<file path="src/rtl/hazard_pkg.sv">
// Shared widths and Tuse/Tnew encodings for the D-stage hazard scoreboard.
// Default parameter values for the scoreboard and the MDU busy counter live here too.
package hazard_pkg;

   localparam int unsigned NUM_REGS_DEF    = 32;
   localparam int unsigned TW_DEF          = 2;
   localparam int unsigned MULT_CYCLES_DEF = 5;
   localparam int unsigned DIV_CYCLES_DEF  = 10;

   localparam logic [TW_DEF-1:0] TUSE_NONE = '1;
   localparam logic [TW_DEF-1:0] TNEW_ZERO = 2'd0;
   localparam logic [TW_DEF-1:0] TNEW_CAL  = 2'd1;
   localparam logic [TW_DEF-1:0] TNEW_LOAD = 2'd2;

endpackage

</file>
<file path="src/rtl/mdu_busy_counter.sv">
// MDU busy countdown: reloads on an issuing mult/div and counts down to zero otherwise.
// The reload is one longer than the MDU latency to cover the start cycle in E.
module mdu_busy_counter
   import hazard_pkg::*;
#(
   parameter int unsigned MULT_CYCLES = MULT_CYCLES_DEF,
   parameter int unsigned DIV_CYCLES  = DIV_CYCLES_DEF
) (
   input  logic clk,
   input  logic reset_n,
   input  logic issue_i,
   input  logic start_i,
   input  logic div_i,
   output logic busy_o
);

   localparam int unsigned MW = $clog2(DIV_CYCLES + 2);

   logic [MW-1:0] mcnt_d, mcnt_q;

   // A forced start while busy simply reloads.
   always_comb begin
      mcnt_d = mcnt_q;
      if (issue_i && start_i) begin
         mcnt_d = div_i ? MW'(DIV_CYCLES + 1) : MW'(MULT_CYCLES + 1);
      end else if (mcnt_q != '0) begin
         mcnt_d = mcnt_q - MW'(1);
      end
   end

   always_ff @(posedge clk or negedge reset_n) begin
      if (!reset_n) begin
         mcnt_q <= '0;
      end else begin
         mcnt_q <= mcnt_d;
      end
   end

   assign busy_o = (mcnt_q != '0);

endmodule

</file>
<file path="src/rtl/hazard_scoreboard.sv">
// D-stage stall unit: per-register Tnew countdown scoreboard plus MDU busy tracking.
// All outputs are combinational from the D-stage inputs and the registered countdowns.
module hazard_scoreboard
   import hazard_pkg::*;
#(
   parameter int unsigned NUM_REGS    = NUM_REGS_DEF,
   parameter int unsigned TW          = TW_DEF,
   parameter int unsigned MULT_CYCLES = MULT_CYCLES_DEF,
   parameter int unsigned DIV_CYCLES  = DIV_CYCLES_DEF
) (
   input  logic                        clk,
   input  logic                        reset_n,
   input  logic                        D_valid,
   input  logic [$clog2(NUM_REGS)-1:0] D_rs,
   input  logic [$clog2(NUM_REGS)-1:0] D_rt,
   input  logic [TW-1:0]               D_rs_tuse,
   input  logic [TW-1:0]               D_rt_tuse,
   input  logic                        D_we,
   input  logic [$clog2(NUM_REGS)-1:0] D_A3,
   input  logic [TW-1:0]               D_tnew,
   input  logic                        D_mdu_use,
   input  logic                        D_mdu_start,
   input  logic                        D_mdu_div,
   output logic                        stall,
   output logic                        stall_data,
   output logic                        stall_mdu,
   output logic                        mdu_busy
);

   localparam int unsigned RW = $clog2(NUM_REGS);

   logic [TW-1:0] cnt_d [NUM_REGS];
   logic [TW-1:0] cnt_q [NUM_REGS];

   logic          issue;
   logic [TW-1:0] rs_cnt, rt_cnt;
   logic          stall_rs, stall_rt;

   assign issue = D_valid & ~stall;

   // Register 0 always reads as never pending.
   assign rs_cnt = (D_rs == '0) ? '0 : cnt_q[D_rs];
   assign rt_cnt = (D_rt == '0) ? '0 : cnt_q[D_rt];

   assign stall_rs   = D_valid & (D_rs != '0) & (rs_cnt > D_rs_tuse);
   assign stall_rt   = D_valid & (D_rt != '0) & (rt_cnt > D_rt_tuse);
   assign stall_data = stall_rs | stall_rt;
   assign stall_mdu  = D_valid & D_mdu_use & mdu_busy;
   assign stall      = stall_data | stall_mdu;

   // Newest writer overwrites any older countdown; the load beats the decrement.
   always_comb begin
      for (int r = 0; r < NUM_REGS; r++) begin
         cnt_d[r] = (cnt_q[r] != '0) ? cnt_q[r] - TW'(1) : '0;
         if (issue && D_we && (D_A3 == RW'(r))) begin
            cnt_d[r] = D_tnew;
         end
      end
      cnt_d[0] = '0;
   end

   always_ff @(posedge clk or negedge reset_n) begin
      if (!reset_n) begin
         for (int r = 0; r < NUM_REGS; r++) begin
            cnt_q[r] <= '0;
         end
      end else begin
         for (int r = 0; r < NUM_REGS; r++) begin
            cnt_q[r] <= cnt_d[r];
         end
      end
   end

   mdu_busy_counter #(
      .MULT_CYCLES (MULT_CYCLES),
      .DIV_CYCLES  (DIV_CYCLES)
   ) u_mdu_busy_counter (
      .clk     (clk),
      .reset_n (reset_n),
      .issue_i (issue),
      .start_i (D_mdu_start),
      .div_i   (D_mdu_div),
      .busy_o  (mdu_busy)
   );

endmodule
</file>
<file path="config.mk">
export PLATFORM = ihp-sg13g2
export DESIGN_NAME = hazard_scoreboard
export DESIGN_NICKNAME = d
export VERILOG_FILES = /design/src/rtl/hazard_pkg.sv /design/src/rtl/mdu_busy_counter.sv /design/src/rtl/hazard_scoreboard.sv
export SDC_FILE = /design/constraint.sdc
export NUM_CORES = 1
export LEC_CHECK = 0
export ABC_AREA = 1
export ABC_CLOCK_PERIOD_IN_PS = 4400
export BUFFER_PORTS_ARGS = -buffer_cell sg13g2_buf_4
export CAP_MARGIN = 25
export CORE_UTILIZATION = 45
export DETAILED_ROUTE_END_ITERATION = 10
export PLACE_DENSITY_LB_ADDON = 0.05
export SYNTH_ARGS = -nofsm -noshare
export SYNTH_HDL_FRONTEND = slang
export SYNTH_SLANG_ARGS = --single-unit
export TNS_END_PERCENT = 50
</file>
<file path="constraint.sdc">
create_clock -name clk -period 4.4 [get_ports clk]
set_input_delay 0.44 -clock clk [delete_from_list [all_inputs] [get_ports clk]]
set_output_delay 0.44 -clock clk [all_outputs]
set_load 0.1 [all_outputs]
</file>
==> After elaboration in Yosys (flattened, before gate mapping) <==
Cells that the tools add are included.
{ "totals": {"regBits": 66, "in_bits": 28, "out_inout_bits": 4, "elab_cells": 254} }
{ "classes": {"add_sub_neg": 32, "n_lt_le_gt_ge": 4, "n_eq_ne": 31, "mux": 73, "bitwise": 12, "reduce_logical": 70} }
{ "ops": {"columns": ["cell", "count"], "rows": [
  ["$mux 2", 68],
  ["$eq 5x5->1 const B", 16],
  ["$reduce_bool 2->1", 32],
  ["$sub 2x1->2 const B", 31],
  ["$eq 5x4->1 const B", 8],
  ["$logic_and 1x1->1", 33],
  ["$bmux 2 s5", 2],
  ["$eq 5x3->1 const B", 4],
  ["$ge 6x6->1 const B", 2],
  ["$mux 4", 3],
  ["$not 5->6", 2],
  ["$eq 5x2->1 const B", 2],
  ["$logic_not 5->1", 2],
  ["$reduce_bool 5->1", 2],
  ["$and 1x1->1", 7],
  ["$eq 5x1->1 const B", 1],
  ["$gt 2x2->1", 2],
  ["$reduce_bool 4->1", 1],
  ["$sub 4x1->4 const B", 1],
  ["$or 1x1->1", 2],
  ["$not 1->1", 1]
]} }

==> Longest topological paths before layout <==
Gate-level depths: netlist (run 1).
{ "logic_depth": {"depth_word": 14, "depth_mapped": 20, "depth_no_buf": 17} }

==> Modules after synthesis <==
Synthesis (run 1) repeated with hierarchy kept, for this count alone.
{ "hier_totals": {"hier_cells": 710, "area_unflattened_um2": 8854.2} }
{ "by_module_without_submodules": {"columns": ["mod", "instances", "cells_per_inst", "area_per_inst_um2", "seq_area_each_um2"], "rows": [
  ["hazard_scoreboard", 1, 683, 8465.9, 3037.3],
  ["mdu_busy_counter", 1, 27, 388.3, 196.0]
]} }

==> Worst setup path before layout (run 1) <==
No wires, ideal clock.
{ "synth_path": {"kind": "input -> register", "from": "in D_rs[0]", "to": "reg cnt_q[58] (netlist bit)", "arrival_time_ps": 2432, "required_ps": 4280, "setup_slack_ps": 1848, "path_stages": 20, "path_cell_list": "buf_8 inv_8 nor2_2 buf_4 a21oi_1 nand2_1 nand2b_1 nor2_1 nor2_1 nand2_1 nand2_1 a21oi_1 nand2_1 nand3_1 nor3_2 buf_8 buf_16 nand3_1 nand2_1 nand2_1"} }
{ "synth_rtl": {"columns": ["element", "line", "rtl"], "rows": [
  ["start, declared", "hazard_scoreboard.sv:14", "input logic [$clog2(NUM_REGS)-1:0] D_rs,"],
  ["end signal, assigned by index", "hazard_scoreboard.sv:69", "cnt_q[r] <= cnt_d[r];"],
  ["end, declared", "hazard_scoreboard.sv:33", "logic [TW-1:0] cnt_q [NUM_REGS];"]
]} }

==> results of run 1 <==
-- power breakdown --
group	internal, W	total [W]	switching, W
sequential	0.000839	0.000848	0.00000905
combinational	0.0000623	0.000196	0.000134
clock	0.000553	0.000783	0.000230
-- Yosys cell counts, drive strengths merged --
cell	n	area, µm²
a21o	1	12.7
a21oi	35	318
a22oi	2	21.7
and2	1	9.07
buf	50	715
dfrbpq	66	3230
inv	92	530
nand2	271	1980
nand2b	4	36.3
nand3	79	717
nand3b	2	25.4
nand4	62	675
nor2	75	559
nor2b	17	154
nor3	18	178
o21ai	12	109
-- state kept, by name, summed over array words and instances (netlist names) --
name,count
cnt_q,62
u_mdu_busy_counter.mcnt_q,4
-- final cells by class --
class                      count  area share, %
multi-input combinational    579           46.5
sequential                    66           31.4
timing repair buffer          96           8.94
clock buffer                  17           7.27
inverter                      92           5.14
clock inverter                14          0.739
-- final timing paths --
kind,startpoint,endpoint,depth (start not counted)
setup / recovery,D_rt[0],cnt_q[31]$_DFF_PN0_,22
hold / removal,reset_n,cnt_q[22]$_DFF_PN0_,1
setup reg to reg,cnt_q[30]$_DFF_PN0_,cnt_q[31]$_DFF_PN0_,19
hold reg to reg,u_mdu_busy_counter.mcnt_q[3]$_DFFE_PN0P_,u_mdu_busy_counter.mcnt_q[3]$_DFFE_PN0P_,2
max in group asynchronous,reset_n,cnt_q[11]$_DFF_PN0_,5
min in group clk,u_mdu_busy_counter.mcnt_q[3]$_DFFE_PN0P_,u_mdu_busy_counter.mcnt_q[3]$_DFFE_PN0P_,2
-- critical path, cell delays in order --
cell	delay [ns]
sg13g2_buf_4	0.10
sg13g2_buf_1	0.18
sg13g2_nor2_2	0.12
sg13g2_buf_1	0.16
sg13g2_inv_1	0.11
sg13g2_nor2_1	0.05
sg13g2_nor2_1	0.06
sg13g2_nand2_1	0.06
sg13g2_nand2_1	0.06
sg13g2_nor2b_1	0.10
sg13g2_a21oi_1	0.07
sg13g2_nand2_1	0.04
sg13g2_nand2_1	0.05
sg13g2_nand2_1	0.06
sg13g2_nand3_1	0.13
sg13g2_nor3_2	0.32
sg13g2_buf_1	0.21
sg13g2_buf_1	0.14
sg13g2_buf_1	0.18
sg13g2_nand3_1	0.13
sg13g2_nand2_1	0.06
sg13g2_nand2_1	0.04
-- per-layer routing --
layer / global-route usage (%) / routed length, µm / vias to the layer above
Metal5: 0 / 0 / -
Metal4: 0.497 / 772 / 0
Metal3: 15.7 / 9890 / 124
Metal2: 21.3 / 10100 / 2377
Metal1: - / - / 2715
-- layout by cell type, fill, tap and decap left out, types with 3 or more instances in the layout --
| master | count |
|---|---|
| sg13g2_nand4_1 | 62 |
| sg13g2_nor2_1 | 71 |
| sg13g2_inv_1 | 102 |
| sg13g2_nor2_2 | 4 |
| sg13g2_buf_4 | 31 |
| sg13g2_nand2b_1 | 4 |
| sg13g2_nor3_1 | 16 |
| sg13g2_o21ai_1 | 12 |
| sg13g2_inv_4 | 3 |
| sg13g2_dfrbpq_1 | 66 |
| sg13g2_buf_16 | 16 |
| sg13g2_nand3_1 | 79 |
| sg13g2_nor2b_1 | 17 |
| sg13g2_buf_1 | 65 |
| sg13g2_a21oi_1 | 35 |
| sg13g2_nand2_2 | 4 |
| sg13g2_nand2_1 | 267 |
-- through the flow --
step                area [µm²]  hold slack, ns  worst slack, ns  instances  total power (W)
detailed placement        9480           0.320             1.40        833          0.00105
finish                   10300           0.329             1.67        864          0.00183
CTS                      10300           0.321             1.69        864          0.00184
floorplan                 9270           0.289             1.85        787          0.00100
global placement          9480           0.312             1.49        833          0.00105
global route             10300           0.309             1.34        864          0.00189
-- logic make-up (layout without fill, tap and decap cells) --
family,count (synthesis),after routing,synth area share (%)
buffers and inverters,142,219,13.4
and+or+nand+nor,529,529,46.7
AOI/OAI and AO/OA,50,50,4.97
DFF,66,66,34.9
==> results.txt, run 1 <==
The flow ran to the end, but the final reports show violations. The final reports fail on fanout limit. The worst path in the final design needs a cycle of 2.73 ns, including I/O delays and setup. The synthesized net count came out at 815. The I/O pin count is 32. The final-report hold violation count came to 0. Once detailed placement completed, the half-perimeter wirelength came to 17100 µm. The setup TNS is 0 ns. The number of clock buffers inserted by TritonCTS is 17. From synthesis to final layout, the design area changed by 11.1%. The maximum vdd ir drop is 5320 µV. In the synthesized netlist, the number of instances is 787. After detailed routing, the average wire length per cell comes to 24.0 µm.

The post-cts sizing count is 0. Setup repair after global routing left no endpoint under its margin. The global-route wire length before repair came out at 33100 µm. The buffer count from post-CTS setup fixing is 0. The worst setup path is captured at a flip-flop. By startpoint and endpoint, the worst setup path is classified as primary input to flip-flop.

CTS saw 66 sinks. The worst pin sits at a relative slew slack of 80.0%. The CTS tree is done. The number of max-fanout violations in the final report came out at 1. The core footprint is 20000 µm².

After detailed routing, the total wire length is 20700 µm. The average via count per standard cell came out at 6.04. The number of buffer cells added on primary ports is 31. The deepest clock path buffer count is 2. The number of antenna violations at the first check in global routing came to 0. The total DRC errors in the routed layout is 0.

Once the floorplan was initialized, standard cells occupied 46.4% of the core. The final critical-path share of the clock period is 62.1%. The placer's final routability congestion estimate came out at 0.500.

The pin slew with the least headroom to its limit is 0.501 ns. The final antenna diode count came out at 0. The internal reg-to-reg setup slack came out at 2.13 ns. The min-delay analysis places its worst path in the category primary input to asynchronous set/reset pin. At the later pin of the worst-skew pair, clock insertion delay measures 0.30 ns. Clock tree synthesis selected as its root buffer the cell sg13g2_buf_8.

The utilization after layout came out at 51.5%. The critical path data required time is 4.58 ns. In the final layout, the share of cells above drive strength 1 is 7.18%. The fraction of the yosys area taken by sequential cells is 34.9%. The H-tree generated during clock tree synthesis spans 4 levels. The combined area of all synthesized cells came out at 9270 µm².

The via count of the first global-routing pass came out at 5233. The remaining global-route overflow came out at 0. The clock transition at the registers of the reported paths came out at 0.03 ns. Summed over all cells, the static leakage comes to 638 nW.

For this run, the number of Yosys warnings is 1. The die covers 31900 µm². The synthesis-stage register bit count is 66.

The max-slew violation count was 0. Between clock sinks in the finished design, the worst skew comes to 0.0141 ns. After synthesis, the netlist uses 25 different library cells.

The worst setup path is launched from a primary input. The number of failing setup endpoints in the final timing report is 0. The number of nets in the finished design is 880. Once detail routing completed, the nets flagged for antenna violations numbered 0. The die is 179 µm tall. The aggregate global-route resource usage came out at 9.22%.

The register cell area after layout is 3230 µm². The flow inserted 0 tap cells. The overall via count from detail_route came out at 5216.

Fill cells in the final layout number 1267. The number of detailed-route iterations in the first pass is 5. The detailed router finished its first iteration with 249 violations.

The number of maximum-capacitance constraint violations came out at 0. After floorplanning, the core was divided into 37 placement rows. The largest net degree at the start of global routing came out at 17. The achievable frequency is 366 MHz. The synthesized area per cell came out at 11.8 µm².

The horizontal die dimension came out at 179 µm. In this run the worst path has a maximum fanout of 8. Summing all multi-input logic gate instances after layout gives 4800 µm².

The hold buffer count at cts is 0. The power per cell area came out at 177 nW/µm². The signal arrival time at the worst endpoint is 2.91 ns.
(Power assumes the default switching activity.)
==> inputs of run 2 (changes only) <==
ABC_CLOCK_PERIOD_IN_PS = 2500   (was 4400)
clock period = 2.5 ns   (was 4.4 ns; I/O delays follow)
==> results.txt, run 2 (synthesis results as in run 1) <==
The largest net degree at the start of global routing came out at 17 (unchanged). The number of max-fanout violations in the final report is 1 (unchanged). The final-report hold violation count was 0 (unchanged). The startpoint type of the worst setup path is a primary input (unchanged). The number of antenna violations at the first check in global routing was 0 (unchanged). The layout cell share with drive strength beyond 1 came to 8.19% (was 7.18%).

After layout, the minimum clock period comes to 1.91 ns. The static leakage came to 639 nW (was 638 nW). The worst hold path begins at D_tnew[0]. The switching portion of total power is 20.4% (about the same). The hold buffer count at cts was 0 (unchanged). The number of buffer cells added on primary ports is 31 (unchanged).

The portion of total power attributed to sequential cells came out at 46.4% (about the same). The most common cell after layout, fill and taps aside was sg13g2_nand2_1 (unchanged). The endpoint type of the worst setup path was a flip-flop (unchanged). The utilization after layout is 51.7% (was 51.5%). The post-cts sizing count came to 0 (unchanged). The type of the tightest min-delay check is primary input to flip-flop (was primary input to asynchronous set/reset pin).

The final critical-path share of the clock period came out at 76.2%. The number of placement rows is 37 (unchanged). The overall via count from detail_route came out at 5277 (was 5216). The effective utilization at floorplan is 46.4% (unchanged).

The part of the total power dissipated in combinational logic came out at 10.8% (was 10.7%). The number of clock buffers inserted by TritonCTS came out at 17 (unchanged). The design internal power is 0.00256 W (was 0.00145 W). RSZ-0062 raised after global routing: no (unchanged). The achievable frequency is 525 MHz. The relative area change from synthesis to final layout came out at 11.6% (was 11.1%).

The detailed-placement wirelength estimate came out at 17000 µm (was 17100 µm). The signal arrival time at the worst endpoint came to 2.08 ns (was 2.91 ns). The number of maximum-capacitance constraint violations came out at 0 (unchanged).

The buffer count from post-CTS setup fixing is 0 (unchanged). The clock group share of total power is 42.8% (was 42.9%). Violated checks: fanout limit (unchanged). The top fanout value on the critical path was 8 (unchanged). The floorplan die area came out at 31900 µm² (unchanged). The remaining global-route overflow came out at 0 (unchanged). The final worst hold slack came out at 0.142 ns (was 0.329 ns). The total DRC errors in the routed layout came out at 0 (unchanged). The critical path data required time came out at 2.68 ns (was 4.58 ns). The number of detailed-route iterations in the first pass came to 4 (was 5). The horizontal die dimension is 179 µm (unchanged). The violation count after the first detailed-route iteration is 300 (was 249).

The pin slew with the least headroom to its limit came out at 0.560 ns (was 0.501 ns). The switching power is 0.000655 W (was 0.000373 W). The average via count per standard cell was 6.09 (was 6.04). The power per cell area is 311 nW/µm² (was 177 nW/µm²).

The number of flip-flops in the largest register is 62 (unchanged). The CTS H-tree depth is 4 (unchanged). The placer's final routability congestion estimate is 0.529 (was 0.500). The internal reg-to-reg setup slack came out at 0.60 ns (was 2.13 ns).

The worst reg2reg path depth was 19 (unchanged). The floorplan die height is 179 µm (unchanged). The capturing instance or port of the critical path is cnt_q[27]$_DFF_PN0_ (was cnt_q[31]$_DFF_PN0_). The deepest clock path buffer count came out at 2 (unchanged). The setup TNS is 0 ns (unchanged).

Largest registers ranked by flip-flop count: cnt_q (62), u_mdu_busy_counter.mcnt_q (4) (unchanged). The count of antenna-violating nets left after detailed routing is 0 (unchanged). The clock network latency to the later pin of the worst-skew pair is 0.29 ns (was 0.30 ns). The critical register-to-register path endpoint was cnt_q[27]$_DFF_PN0_ (was cnt_q[31]$_DFF_PN0_). The core footprint was 20000 µm² (unchanged). The CTS tree was done (unchanged). The beginning of the critical path is D_rt[0] (unchanged). The number of nets in the finished design is 883 (was 880). Highest-count cells in the layout ignoring fill and taps: 267 x sg13g2_nand2_1, 102 x sg13g2_inv_1, 79 x sg13g2_nand3_1 (unchanged). The routed wire length was 20700 µm (about the same). The register name with the most flops was cnt_q (unchanged).

The number of clock sinks was 66 (unchanged). The number of tapcells came out at 0 (unchanged). The global-route wire length before repair is 32900 µm (was 33100 µm). The source of the worst register-to-register timing path is cnt_q[31]$_DFF_PN0_ (was cnt_q[30]$_DFF_PN0_). The number of failing setup endpoints in the final timing report came out at 0 (unchanged). The library cell used as clock root buffer is sg13g2_buf_8 (unchanged). The maximum vdd ir drop came out at 9200 µV (was 5320 µV).

The worst-case clock skew came out at 0.00589 ns (was 0.0141 ns). The max-slew violation count is 0 (unchanged). The type of the setup path with the least slack was primary input to flip-flop (unchanged). The aggregate global-route resource usage is 9.15% (was 9.22%). The I/O pin count came out at 32 (unchanged). The clock transition at the registers of the reported paths was 0.03 ns (about the same). Outcome: finished with violations (unchanged). The final antenna diode count came out at 0 (unchanged).

The max-slew headroom at the worst pin came to 77.7% (was 80.0%). The via count of the first global-routing pass came out at 5185 (was 5233). The detail-routed net length per standard cell came out at 23.9 µm (was 24.0 µm).
==> run 2: cell count changes in the layout (fill, tap and decap cells not counted), sizes merged <==
cell and delta:
buf +3
==> run 2: how the worst min path moves through the flow <==
stage,endpoint,slack [ns],cells after the start
finish,cnt_q[40]$_DFF_PN0_,0.14,3
global route,cnt_q[40]$_DFF_PN0_,0.14,3
CTS,cnt_q[40]$_DFF_PN0_,0.12,3
detailed placement,u_mdu_busy_counter.mcnt_q[3]$_DFFE_PN0P_,0.31,2
global placement,u_mdu_busy_counter.mcnt_q[3]$_DFFE_PN0P_,0.30,2
floorplan,u_mdu_busy_counter.mcnt_q[3]$_DFFE_PN0P_,0.29,2
==> run 2: worst max-delay path, stage by stage <==
cell and delay, ns:
sg13g2_buf_4 0.10, sg13g2_buf_1 0.16, sg13g2_buf_1 0.14, sg13g2_nand2_1 0.06, sg13g2_nand3_1 0.05, sg13g2_nand2_1 0.06, sg13g2_nand2_1 0.04, sg13g2_nor2b_1 0.10
sg13g2_nand2_1 0.07, sg13g2_nand2_1 0.05, sg13g2_a21oi_1 0.06, sg13g2_nand2_1 0.05, sg13g2_nand3_1 0.13, sg13g2_nor3_2 0.14, sg13g2_buf_4 0.17, sg13g2_buf_2 0.12
sg13g2_buf_1 0.12, sg13g2_nand3_1 0.10, sg13g2_nand2_1 0.06, sg13g2_nand2_1 0.04
==> run 2: metal layers <==
| layer | routed length [µm] | global-route usage [%] | vias to the layer above | share of wire, % |
|---|---|---|---|---|
| Metal2 | 9850 | 21.3 | 2425 | 48 |
| Metal5 | 0 | 0 | - | 0 |
| Metal1 | - | - | 2724 | - |
| Metal3 | 10100 | 15.7 | 128 | 49 |
| Metal4 | 772 | 0.0993 | 0 | 3.7 |
==> run 2: area by class of cell <==
type / instances / area, µm²
multi-input combinational: 579 / 4800
fill: 1258 / 9660
inverter: 92 / 530
clock inverter: 14 / 76.2
clock buffer: 17 / 749
timing repair buffer: 99 / 965
sequential: 66 / 3230
==> run 2: power by group through the flow <==
stage	registers [W]	clock network (W)	logic [W]
after floorplan	0.00150	0	0.000264
after global placement	0.00150	0	0.000344
after detailed placement	0.00151	0	0.000347
after CTS	0.00149	0.00140	0.000349
after global routing	0.00149	0.00144	0.000384
final	0.00149	0.00138	0.000349
==> run 2: stage by stage <==
step	std cells	worst slack, ns	area, µm²	power [W]
global route	867	0.342	10300	0.00332
CTS	867	0.599	10300	0.00324
detailed placement	836	0.317	9520	0.00185
finish	867	0.595	10300	0.00322
global placement	836	0.335	9520	0.00185
floorplan	787	0.138	9270	0.00177
